**src/rtl/button_cmd_arbiter.sv**
```systemverilog
`timescale 1ns/1ps
`default_nettype none
// ============================================================================
// Module : button_cmd_arbiter
// Brief  : Turns active-low button presses into round-robin granted commands
//          on a valid/ready port, with a fixed cool-down after each accept.
// Rev    : 1.0  initial release
// ============================================================================
module button_cmd_arbiter #(
    parameter int NUM_BUTTONS     = 4,
    parameter int COOLDOWN_CYCLES = 3,
    localparam int ID_W           = $clog2(NUM_BUTTONS)
) (
    input  logic                   clk,
    input  logic                   rst,
    input  logic [NUM_BUTTONS-1:0] btn_in,
    input  logic                   cmd_ready,
    input  logic                   clear_overrun,
    output logic                   cmd_valid,
    output logic [ID_W-1:0]        cmd_id,
    output logic                   busy,
    output logic [NUM_BUTTONS-1:0] overrun
);

    localparam int                 c_cnt_w     = (COOLDOWN_CYCLES < 1) ? 1 : $clog2(COOLDOWN_CYCLES + 1);
    localparam logic [c_cnt_w-1:0] c_cool_init = c_cnt_w'(COOLDOWN_CYCLES);
    localparam logic [c_cnt_w-1:0] c_cool_last = c_cnt_w'(1);

    localparam logic [1:0] c_st_idle  = 2'd0;
    localparam logic [1:0] c_st_offer = 2'd1;
    localparam logic [1:0] c_st_cool  = 2'd2;

    logic [1:0]             r_state;
    logic [1:0]             w_state_nxt;
    logic [NUM_BUTTONS-1:0] r_prev_btn;
    logic [NUM_BUTTONS-1:0] r_pending;
    logic [NUM_BUTTONS-1:0] r_overrun;
    logic [ID_W-1:0]        r_last_grant;
    logic [ID_W-1:0]        r_cmd_id;
    logic [c_cnt_w-1:0]     r_cool;

    logic [NUM_BUTTONS-1:0] w_press;
    logic [NUM_BUTTONS-1:0] w_acc_mask;
    logic                   w_accept;
    logic                   w_any;
    logic                   w_found;
    logic [ID_W-1:0]        w_cand;
    logic [ID_W-1:0]        w_winner;

    // prev_btn resets low so a button held through reset needs a fresh press
    assign w_press  = r_prev_btn & ~btn_in;
    assign w_accept = (r_state == c_st_offer) & cmd_ready;
    assign w_any    = |r_pending;

    always_comb begin
        w_acc_mask = '0;
        if (w_accept) begin
            w_acc_mask[r_cmd_id] = 1'b1;
        end
    end

    // First pending index at or after last_grant+1, wrapping
    always_comb begin
        w_winner = '0;
        w_found  = 1'b0;
        w_cand   = '0;
        for (int off = 1; off <= NUM_BUTTONS; off++) begin
            w_cand = ID_W'((int'(r_last_grant) + off) % NUM_BUTTONS);
            if (!w_found && r_pending[w_cand]) begin
                w_winner = w_cand;
                w_found  = 1'b1;
            end
        end
    end

    always_ff @(posedge clk or posedge rst) begin
        if (rst) begin
            r_state <= c_st_idle;
        end else begin
            r_state <= w_state_nxt;
        end
    end

    always_comb begin
        w_state_nxt = r_state;
        case (r_state)
            c_st_idle:  if (w_any) w_state_nxt = c_st_offer;
            c_st_offer: if (w_accept) w_state_nxt = (COOLDOWN_CYCLES == 0) ? c_st_idle : c_st_cool;
            c_st_cool:  if (r_cool <= c_cool_last) w_state_nxt = c_st_idle;
            default:    w_state_nxt = c_st_idle;
        endcase
    end

    always_comb begin
        cmd_valid = (r_state == c_st_offer);
        busy      = (r_state != c_st_idle);
    end

    // A press on the button being accepted re-arms it rather than overrunning
    always_ff @(posedge clk or posedge rst) begin
        if (rst) begin
            r_prev_btn   <= '0;
            r_pending    <= '0;
            r_overrun    <= '0;
            r_last_grant <= ID_W'(NUM_BUTTONS - 1);
            r_cmd_id     <= '0;
            r_cool       <= '0;
        end else begin
            r_prev_btn <= btn_in;
            r_pending  <= (r_pending & ~w_acc_mask) | w_press;
            r_overrun  <= (r_overrun & {NUM_BUTTONS{~clear_overrun}})
                        | (w_press & r_pending & ~w_acc_mask);
            if ((r_state == c_st_idle) && w_any) begin
                r_cmd_id <= w_winner;
            end
            if (w_accept) begin
                r_last_grant <= r_cmd_id;
                r_cool       <= c_cool_init;
            end else if ((r_state == c_st_cool) && (r_cool != '0)) begin
                r_cool <= r_cool - c_cool_last;
            end
        end
    end

    assign cmd_id  = r_cmd_id;
    assign overrun = r_overrun;

endmodule
`default_nettype wire

```
**config.mk**
```make
export PLATFORM = asap7
export DESIGN_NAME = button_cmd_arbiter
export DESIGN_NICKNAME = d
export VERILOG_FILES = /design/src/rtl/button_cmd_arbiter.sv
export SDC_FILE = /design/constraint.sdc
export NUM_CORES = 1
export LEC_CHECK = 0
export BUFFER_PORTS_ARGS = -buffer_cell BUFx4_ASAP7_75t_R
export CELL_PAD_IN_SITES_DETAIL_PLACEMENT = 0
export CELL_PAD_IN_SITES_GLOBAL_PLACEMENT = 1
export CORE_UTILIZATION = 41
export CORNER = BC
export CTS_BUF_LIST = BUFx16f_ASAP7_75t_R
export CTS_CLUSTER_DIAMETER = 5
export CTS_CLUSTER_SIZE = 20
export DETAILED_ROUTE_END_ITERATION = 8
export GPL_ROUTABILITY_DRIVEN = 0
export PLACE_DENSITY = 0.76
export SLEW_MARGIN = 20
export SYNTH_ARGS = -nofsm -noshare
export SYNTH_HDL_FRONTEND = slang
export SYNTH_SLANG_ARGS = --single-unit
```
**constraint.sdc**
```tcl
# times in ps, capacitances in fF
create_clock -name clk -period 160 [get_ports clk]
set_clock_uncertainty 20 [all_clocks]
set_input_delay 32 -clock clk [delete_from_list [all_inputs] [get_ports clk]]
set_output_delay 32 -clock clk [all_outputs]
set_load 5 [all_outputs]
```
Word-level counts from Yosys, hierarchy flattened
Index checks and enable logic that the tools add are counted.
Widths: inputs -> output; s select.
- multiplexer cells: 24
- equal/unequal tests: 5
- order comparisons: 7
- $add $sub $neg: 5
- bitwise operators: 11
- reductions and logical operators: 15
- operators with widths (cell ; number):
    $and 4x4->4 ; 5
    $mux 2 ; 9
    $lt 2x3->1 const B ; 5
    $bmux 1 s2 ; 4
    $mux 1 ; 8
    $not 4->4 ; 2
    $or 4x4->4 ; 2
    $logic_and 1x1->1 ; 6
    $pmux 2 s3 ; 1
    $reduce_bool 2->1 ; 3
    $add 2x1->2 const B ; 2
    $add 2x2->2 const B ; 2
    $mux 4 ; 1
    $ne 2x2->1 const B ; 2
    $reduce_or 4->1 ; 1
    $logic_not 1->1 ; 3
    $reduce_and 3->1 ; 1
    $demux 1 s2 ; 1
    $eq 2x1->1 const B ; 1
    $eq 2x2->1 const B ; 1
    $ge 2x1->1 const B ; 1
    $le 2x1->1 const B ; 1
    $logic_not 2->1 ; 1
    $ne 2x1->1 const B ; 1
    3 further kinds ; 3
- bits in registers: 20
- output and inout port bits: 8
- word-level logic and storage cells: 74
- input bits: 8

Logic depth before layout (Yosys ltp)
Gate-level depths: netlist of the first run.
- depth after elaboration: 13
- depth in mapped cells: 5
- depth with buffers taken out: 5

Least setup slack after synthesis of the first run
OpenSTA, ideal clock, no wires.
- kind: register -> register
- start: register r_pending[3]
- end: register r_cmd_id[1], in the netlist cmd_id[1]
- path slack: -10.2 ps
- stages on the path, launching flop included: 6
- data arrival time: 135.5 ps
- required time: 125.3 ps
- period minus slack after synthesis: 170.2 ps
- path buffers: 0
- setup time: 14.7 ps
- cells stage by stage: DFFASRHQNx1 > INVx3 > AND4x1 > OA21x2 > OR5x1 > OA21x2
- word-level cells in the longest chain between the ends: 12
- elaborated cells on any way between the ends: 23
- classes of those cells: mux (15); reduce/logical (8)
- RTL lines (item ; RTL line ; text):
    start, declared ; 36 ; logic [NUM_BUTTONS-1:0] r_pending;
    start signal, assigned ; 110 ; r_pending <= (r_pending & ~w_acc_mask) | w_press;
    $bmux 1 s2 ; 69 ; if (!w_found && r_pending[w_cand]) begin
    $mux 1 (implied by the code) ; 69 ;
    $mux 1 ; 69 ;
    $logic_not 1->1 ; 69 ;
    $logic_and 1x1->1 ; 69 ;
    $mux 1 ; 69 ;
    $logic_not 1->1 ; 69 ;
    $logic_and 1x1->1 ; 69 ;
    $mux 1 ; 69 ;
    $logic_not 1->1 ; 69 ;
    $logic_and 1x1->1 ; 69 ;
    $mux 2 ; 69 ;
    end signal, assigned ; 114 ; r_cmd_id <= w_winner;
    end, declared ; 39 ; logic [ID_W-1:0] r_cmd_id;
Several ways; a longest one is shown, not always the timed one. The select of a mux whose other input is x is not followed.
A chain may end at the register's enable or synchronous reset.

Worst setup path in the final report of the first run
- start: register r_state[1]
- end: output cmd_valid
- word-level cells in the longest chain between the ends: 1
- RTL lines (item ; RTL line ; text):
    start, declared ; 33 ; logic [1:0] r_state;
    start signal, assigned ; 78 ; r_state <= c_st_idle;
    start signal, assigned ; 80 ; r_state <= w_state_nxt;
    $eq 2x1->1 ; 95 ; cmd_valid = (r_state == c_st_offer);
    end, declared ; 19 ; output logic cmd_valid,
Every way passes these cells.

==> impl_results.md, run 1 <==
- Status: finished with violations
- Failing checks: setup timing
- Top-Level Pins: 16
- Syn avg cell area: 0.147 um2
- Pins over their slew limit: 0
- Minimum clock period: 172 ps
- Hold Path Class: input pin to asynchronous set/reset pin
- Share of layout cells above drive strength 1: between 40 and 50%
- Most common cell after layout, fill and taps aside: BUFx3
- Number of diodes: 0
- Hold Vio Cnt, Final: 0
- Top delay family on crit path: flip-flops
- Slowest stage delay, CP: 45 ps
- Xor/xnor share of the synthesized area: 0%
- Number of I/O port buffers: 15
- Pwr per Cell Area: around 56000 nW/um2
- Final hold slack: 4.28 ps
- Inst Count DP: 186
- Max-cap violations: 0
- Residual DRC: 0
- Worst-path cell chain: BUFx6f -> AND2x4 -> BUFx6f
- Post-Synthesis Cells: 100
- Area growth syn-to-layout: 54.5%
- First-pass GRT wire length: 477 um
- Post-layout nets: between 150 and 200
- CTS tree: built
- Core Footprint: 33.7 um2
- Worst Path Arrival: 120 ps
- Clock Sinks: 20
- Simple-Gate Fraction of Synth Area: 23.9%
- Worst slew margin: 76.1%
- Routed wire per std cell: 1.42 um
- Die Width: 7.98 um
- Slowest CP cell: DFFASRHQNx1
- Adder-cell area share of the yosys netlist: 0%
- Routed Antenna Nets: 0
- Depth of the CTS H-tree: 1
- Setup ws final: -12.0 ps
- Vias/cell: roughly 5.5
- Setup TNS Final: -41.7 ps
- Dpl hpwl: approximately 220 um
- Largest family of logic cells by synthesized area: simple AND/OR/NAND/NOR gates
- Dpl cell area: ~19 um2
- First-pass DRT Iterations: 2
- Layout Cells excl Fill: 212
- Post-Route WL: about 300 um
- Flops & latches, synth: 20
- Vias in the first global route: 1122
- Library cells used by synthesis: 25
- Critical path class: flop to primary output
- Tcrit/Tclk final: 108%
- Design area: 22.7 um2
- Die height: 7.98 um
- Most frequent cells in the layout: 22 x BUFx3, 20 x DFFASRHQNx1, 20 x TIEHIx1
- Register area share after synthesis: 51.6%
- Netlist Area Pre-Place: 14.7 um2
- Row Count: 21
- CP Capture Type: primary output
- WP data required: 108 ps
- Power, Total: 0.00128 W
- Later-pin clock latency in the skew report: 29 ps
- Setup-failing EPs final: 9
- Reg clk slew, reported paths: a little over 8 ps
- Synth warn: 1
- Worst-margin pin slew: between 70 and 80 ps
- Clock tree root driver cell: BUFx16f
- Largest net degree at the start of global routing: 13
- CP Buf/Inv Count: 2
- GRT overflow: 0
- Post-synthesis compound-gate area fraction: about 18%
- DRT iter0 DRCs: 25
- Die ar.: 63.7 um2
- CTS buffer count: 3
- Worst-path maximum fanout: 3
- Fmax: 5.81 GHz
- Overall Global Routing Usage: under 10%
- Static leakage: 13.2 nW
- Cell repeated most along the worst path: BUFx6f
- CTS Buffer Depth: 2
- Starting Density: 43.6%
- Peak supply drop: 13.1 mV
- Vias: 1169
- Startpoint Class: flop
- RSZ-0062 raised after global routing: yes
## final timing paths
| path | startpoint | slack, ps | endpoint | cells after the start |
|---|---|---|---|---|
| setup reg to reg | r_pending[3] | -7 | cmd_id[1] | 6 |
| min in group clk | clear_overrun | 8 | overrun[2] | 3 |
| hold / removal | rst | 4 | r_cool[0] | 2 |
| hold reg to reg | overrun[3] | 19 | overrun[3] | 1 |
| max in group asynchronous | rst | 69 | cmd_id[0] | 3 |
| setup / recovery | r_state[1] | -12 | cmd_valid | 3 |
## synthesized netlist by cell type, drive strengths merged
cell type,n,area [um2]
AND2,5,0.437
AND3,8,0.700
AND4,3,0.321
AO21,10,0.875
AO32,1,0.117
AOI21,1,0.117
AOI221,1,0.204
BUF,2,0.160
DFFASRHQN,20,7.58
INV,15,0.744
NAND2,10,0.933
OA21,5,0.510
OA211,1,0.117
OAI21,1,0.117
OAI22,4,0.583
OR2,6,0.525
OR3,5,0.481
OR5,1,0.117
TIEHI,1,0.0437
## flip-flops by register name, summed over array words and instances (netlist names)
name          count
r_cool            2
r_last_grant      2
r_state           2
cmd_id            2
overrun           4
r_pending         4
r_prev_btn        4
## what timing repair did
action / in CTS / in global routing
setup buffers: 8 / 5
pin swaps: 8 / 8
gates resized for setup: 12 / 5
hold endpoints to repair: 8 / 2
hold buffers: 7 / 2
setup endpoints to repair: 6 / 15
## final cells by class
cell class | count | area (um2)
clock inverters | 1 | 0.0729
inverters | 15 | 0.802
well taps | 42 | 1.22
clock buffers | 3 | 0.962
fillers | 172 | 11.0
tie cells | 20 | 0.875
repair buffers | 49 | 4.69
multi-input cells | 62 | 6.47
flip-flops and latches | 20 | 7.58
## per-stage QoR
stage	utilization, %	setup WS, ps
finish	67.4	-12.0
global route	67.4	-13.8
CTS	64.9	-10.9
detailed placement	57.4	-9.24
global placement	57.4	-7.19
floorplan	-	-8.13
## cells by family (layout without fill, tap and decap cells)
logic type / after synthesis / count (layout)
buffers and inverters: 17 / 68
flip-flops: 20 / 20
AND/OR/NAND/NOR: 38 / 38
AO/OA/AOI/OAI: 24 / 24
other: 1 / 20
## where the power goes
group	total [W]	internal (W)	switching (W)	leakage (nW)
combinational	0.000701	0.000381	0.000320	9.76
clock	0.000253	0.000174	0.0000787	1.03
sequential	0.000327	0.000270	0.0000576	2.42
total	0.00128	0.000825	0.000456	13.2
## metal layers
layer / global-route usage (%) / vias up / routed length (um)
M1: - / 456 / -
M2: 11.6 / 639 / 109
M3: 12.3 / 57 / 154
M4: 2.03 / 17 / 19
M5: 2.92 / 0 / 18
M6: 0 / 0 / 0
M7: 0 / - / 0
Note: power is estimated with default switching activity, not from simulation.
==> run 2, diff against run 1 <==
--- a/config.mk
+++ b/config.mk
@@ -15,7 +15,9 @@
 export CTS_CLUSTER_SIZE = 20
 export DETAILED_ROUTE_END_ITERATION = 8
 export GPL_ROUTABILITY_DRIVEN = 0
+export MAX_ROUTING_LAYER = M5
 export PLACE_DENSITY = 0.76
+export REMOVE_ABC_BUFFERS = 1
 export SLEW_MARGIN = 20
 export SYNTH_ARGS = -nofsm -noshare
 export SYNTH_HDL_FRONTEND = slang
==> impl_results.md, run 2 (synthesized netlist as in run 1, its figures left out) <==
- GRT overflow: 0
- CTS tree: built
- Peak supply drop: around 15 mV
- Worst-path cell chain: BUFx3 -> AND2x4 -> BUFx6f
- Hold Vio Cnt, Final: 0
- Fmax: 5.87 GHz
- Starting Density: a little over two fifths
- Post-Route WL: around 290 um
- Dpl hpwl: 221 um
- Top-Level Pins: 16
- M4 WL: 21 um
- Critical path depth in cells: 3
- Inst Count DP: 188
- Clock Sinks: 20
- Hold Path Class: input pin to flop
- Startpoint Class: flop
- Pins over their slew limit: 0
- CTS buffer count: 3
- Power, Total: 0.00125 W
- Setup-failing EPs final: 5
- CP Capture Type: primary output
- Share of layout cells above drive strength 1: 46.7%
- Filler cells: 166
- Residual DRC: 0
- Clock tree root driver cell: BUFx16f
- Critical path class: flop to primary output
- Row Count: 21
- Post-layout nets: about 180
- Die Width: 7.98 um
- RSZ-0062 raised after global routing: yes
- Overall Global Routing Usage: 7.81%
- Final hold slack: 0.672 ps
- Design area: 22.1 um2
- Wire length on M3: 151 um
- Die ar.: 63.7 um2
- Area growth syn-to-layout: 50.4%
- CP Buf/Inv Count: 2
- Largest net degree at the start of global routing: 12
- Worst-margin pin slew: 44.8 ps
- Routed wire per std cell: 1.37 um
- Minimum clock period: 170 ps
- Psw: ~0.00044 W
- Reg power frac: 26.6%
- Hold Path Depth: 2
- Dpl cell area: 19.4 um2
- Number of diodes: 0
- Top delay family on crit path: flip-flops
- Number of I/O port buffers: 15
- Failing checks: setup timing
- Layout Cells excl Fill: 209
- Gate power share: 53.5%
- Later-pin clock latency in the skew report: slightly below 30 ps
- Most frequent cells in the layout: 22 x BUFx3, 20 x DFFASRHQNx1, 20 x TIEHIx1
- WP data required: 108 ps
- Clock power frac: 19.8%
- Seq. cell area: ~7.6 um2
- Multi-input logic area: 6.28 um2
- Routed Antenna Nets: 0
- Worst-path maximum fanout: 3
- Slowest stage delay, CP: 42 ps
- Static leakage: 12.5 nW
- Vias: 1148
- Setup TNS Final: -38.2 ps
- Setup ws final: -10.4 ps
- M2 Wirelength: 102 um
- Die height: 7.98 um
- Reg clk slew, reported paths: between 8 and 9 ps
- R2r worst-path depth: 5
- CTS Buffer Depth: 2
- Worst Path Arrival: 118 ps
- DRT iter0 DRCs: 29
- Pint: between 0.0008 and 0.0009 W
- Sw Share: a little over a third
- Tcrit/Tclk final: 107%
- Core Footprint: 33.7 um2
- Status: finished with violations
- Slowest CP cell: DFFASRHQNx1
- First-pass DRT Iterations: 2
- Worst slew margin: 86.0%
- Max-cap violations: 0
- First-pass GRT wire length: 489 um
- Vias in the first global route: 1126
- Pwr per Cell Area: 56600 nW/um2
- Depth of the CTS H-tree: 1
- Most common cell after layout, fill and taps aside: BUFx3
- Vias/cell: approximately 5.5
## run 2: layout make-up
type	instances	area share, %
Inverter	15	3.56
Sequential cell	20	34.3
Tap cell	42	5.54
Multi-Input combinational cell	62	28.4
Clock buffer	3	4.36
Timing Repair Buffer	46	19.5
Clock inverter	1	0.264
Tie cell	20	3.96
## run 2: worst register-to-register path: cells and delay by family (launching register included)
family / cells / stage delay (ps)
simple gates: 2 / 49
buf+inv: 1 / 14
compound gates: 2 / 23
flops: 1 / 50
## run 2: power by group through the flow
stage / Clock (W) / Combinational, W / Sequential [W]
after CTS: 0.000249 / 0.000664 / 0.000331
final: 0.000248 / 0.000669 / 0.000333
after detailed placement: 0 / 0.000568 / 0.000337
after global routing: 0.000256 / 0.000694 / 0.000337
after global placement: 0 / 0.000563 / 0.000336
after floorplan: 0 / 0.000360 / 0.000357
## run 2: path summary, 6_finish.rpt
path | from | endpoint | slack, ps
min in group asynchronous | rst | r_prev_btn[3] | 4
hold reg to reg | overrun[1] | overrun[1] | 19
max in group asynchronous | rst | r_last_grant[0] | 93
setup reg to reg | r_pending[2] | cmd_id[0] | -9
setup / recovery | r_state[1] | cmd_valid | -10
hold / removal | btn_in[1] | r_prev_btn[1] | 0.7
## run 2: layer usage
layer  part of all wire (%)  vias up  global-route usage, %
M1                        -      450                      -
M2                       36      611                   11.9
M3                       53       65                   12.7
M4                      7.3       22                   1.84
M5                      4.2        0                   2.79
M6                        0        0                      -
M7                        0        -                      -
## run 2: per-stage QoR
step	setup slack, ps	utilization (%)
5_1_grt	-14.1	65.6
6_report	-10.4	65.6
3_5_place_dp	-11.1	57.6
2_1_floorplan	-10.2	-
4_1_cts	-9.86	65.2
3_3_place_gp	-8.85	57.6
## run 2: repair_timing
item,in CTS,in global routing
hold buffers,8,0
hold endpoints to repair,8,0
pin swaps,6,2
setup endpoints to repair,6,11
resized for setup,10,3
setup buffers,8,1
==> run 3, diff against run 2 <==
--- a/config.mk
+++ b/config.mk
@@ -8,16 +8,15 @@
 export BUFFER_PORTS_ARGS = -buffer_cell BUFx4_ASAP7_75t_R
 export CELL_PAD_IN_SITES_DETAIL_PLACEMENT = 0
 export CELL_PAD_IN_SITES_GLOBAL_PLACEMENT = 1
-export CORE_UTILIZATION = 41
+export CORE_UTILIZATION = 43
 export CORNER = BC
-export CTS_BUF_LIST = BUFx16f_ASAP7_75t_R
+export CTS_BUF_LIST = BUFx2_ASAP7_75t_R BUFx4_ASAP7_75t_R BUFx8_ASAP7_75t_R
 export CTS_CLUSTER_DIAMETER = 5
 export CTS_CLUSTER_SIZE = 20
 export DETAILED_ROUTE_END_ITERATION = 8
 export GPL_ROUTABILITY_DRIVEN = 0
 export MAX_ROUTING_LAYER = M5
-export PLACE_DENSITY = 0.76
-export REMOVE_ABC_BUFFERS = 1
+export PLACE_DENSITY = 0.79
 export SLEW_MARGIN = 20
 export SYNTH_ARGS = -nofsm -noshare
 export SYNTH_HDL_FRONTEND = slang
==> impl_results.md, run 3 (synthesized netlist as in run 1, its figures left out) <==
- Area growth syn-to-layout: 54.9%
- Die ar.: a little over 60 um2
- Post-layout nets: 184
- Clock tree root driver cell: BUFx2
- Pwr per Cell Area: between 50000 and 60000 nW/um2
- CTS tree: built
- Dpl cell area: 19.3 um2
- Setup-failing EPs final: 18
- Peak supply drop: 28.5 mV
- Max-cap violations: 0
- Most frequent cells in the layout: 21 x BUFx3, 20 x DFFASRHQNx1, 20 x TIEHIx1
- CP Capture Type: primary output
- First-pass GRT wire length: 485 um
- Sw Share: slightly below 40%
- Die height: 7.84 um
- Depth of the CTS H-tree: 1
- Overall Global Routing Usage: 8.28%
- Hold Path Class: input pin to flop
- Reg power frac: approximately 28%
- Static leakage: 13.1 nW
- Vias in the first global route: between 1000 and 1500
- M2 GRT Util: 14.3%
- Filler cells: 166
- Top delay family on crit path: flip-flops
- Psw: 0.000455 W
- DRT iter0 DRCs: 14
- Share of layout cells above drive strength 1: 50.9%
- Clock Sinks: 20
- Fmax: 5.49 GHz
- Worst-margin pin slew: 49.6 ps
- M4 usage: 1.60%
- Minimum clock period: 182 ps
- Largest net degree at the start of global routing: 15
- Worst slew margin: ~85%
- Status: finished with violations
- RSZ-0062 raised after global routing: yes
- Core Footprint: 32.8 um2
- Design area: roughly 23 um2
- Hold Vio Cnt, Final: 0
- Clock power frac: ~7.8%
- GRT overflow: 0
- Row Count: 21
- Residual DRC: 0
- Reg clk slew, reported paths: about 28 ps
- Post-Route WL: 303 um
- CTS buffer count: 3
- Top-Level Pins: 16
- Pins over their slew limit: 0
- Dpl hpwl: 213 um
- Cell repeated most along the worst path: BUFx6f
- CP Buf/Inv Count: 2
- Setup ws final: -22.2 ps
- Routed wire per std cell: 1.40 um
- Tcrit/Tclk final: 114%
- Routed Antenna Nets: 0
- Die Width: 7.84 um
- Slowest CP cell: DFFASRHQNx1
- Slowest stage delay, CP: between 40 and 50 ps
- Most common cell after layout, fill and taps aside: BUFx3
- Worst-path cell chain: BUFx6f -> AND2x4 -> BUFx6f
- Number of diodes: 0
- Vias/cell: 5.50
- Grt peak-use layer: M2
- Startpoint Class: flop
- Pint: 0.000710 W
- Worst-path maximum fanout: 3
- GR Util M3: 13.3%
- Finished Core Util: 69.4%
- Failing checks: setup timing
- First-pass DRT Iterations: 2
- CTS Buffer Depth: 2
- Vias: around 1200
- Worst Path Arrival: 130 ps
- Later-pin clock latency in the skew report: ~35 ps
- Number of I/O port buffers: 15
- Gate power share: 64.5%
- Starting Density: ~45%
- Critical path class: flop to primary output
- WP data required: around 110 ps
==> run 3: cell count changes in the layout (fill, tap and decap cells not counted), moves of 3 or more <==
| cell | delta |
|---|---|
| BUFx16f | -3 |
| BUFx2 | +8 |
| BUFx4 | -3 |
| BUFx6f | +9 |
==> run 3: path summary, 6_finish.rpt <==
| check | startpoint | endpoint | slack [ps] | depth (start not counted) |
|---|---|---|---|---|
| worst max-delay path | r_state[1] | cmd_valid | -22 | 3 |
| worst min-delay path | btn_in[1] | r_prev_btn[1] | 3 | 3 |
| worst max register to register | r_state[1] | overrun[1] | -18 | 6 |
| worst min register to register | r_prev_btn[2] | r_pending[2] | 27 | 2 |
| max in group asynchronous | rst | r_pending[2] | 62 | 5 |
| min in group asynchronous | rst | r_cool[0] | 11 | 4 |
==> run 3: final cells by class <==
cell class,instances,area [um2],share of cell area [%]
clock buffers,3,0.219,0.962
inverters,15,0.816,3.59
clock inverters,1,0.0729,0.321
repair buffers,54,5.37,23.6
tie cells,20,0.875,3.85
well taps,42,1.22,5.38
multi-input cells,62,6.59,29.0
flip-flops and latches,20,7.58,33.3
==> run 3: per-stage QoR <==
step	total power [W]	worst slack (ps)	cells	hold slack, ps	setup TNS (ps)
after floorplan	0.000725	-8.13	119	2.03	-24.6
after global placement	0.000899	-6.66	186	18.4	-11.0
after detailed placement	0.000906	-10.4	186	18.6	-14.1
after CTS	0.00111	-21.1	213	2.85	-85.6
after global routing	0.00120	-24.8	217	1.43	-196
final	0.00116	-22.2	217	2.76	-140
==> run 3: tightest hold or removal path: cells and delay by family <==
kind	cells	cell delay [ps]
buf+inv	3	40
==> run 3: what timing repair did <==
item,in CTS,in global routing
pin swaps,3,13
hold buffers,13,0
setup endpoints to repair,11,18
setup buffers,10,4
resized for setup,21,11
hold endpoints to repair,19,0
==> run 3: power groups by stage <==
stage / sequential (W) / combinational [W] / clock, W
6_report: 0.000322 / 0.000752 / 0.0000914
5_1_grt: 0.000325 / 0.000774 / 0.0000969
4_1_cts: 0.000321 / 0.000695 / 0.0000918
3_5_place_dp: 0.000331 / 0.000575 / 0
3_3_place_gp: 0.000330 / 0.000569 / 0
2_1_floorplan: 0.000348 / 0.000377 / 0
==> run 3: metal layers <==
layer  routed length [um]  vias up
M1                      -      466
M2                    116      661
M3                    163       56
M4                     14       11
M5                      8        0
M6                      0        0
M7                      0        -
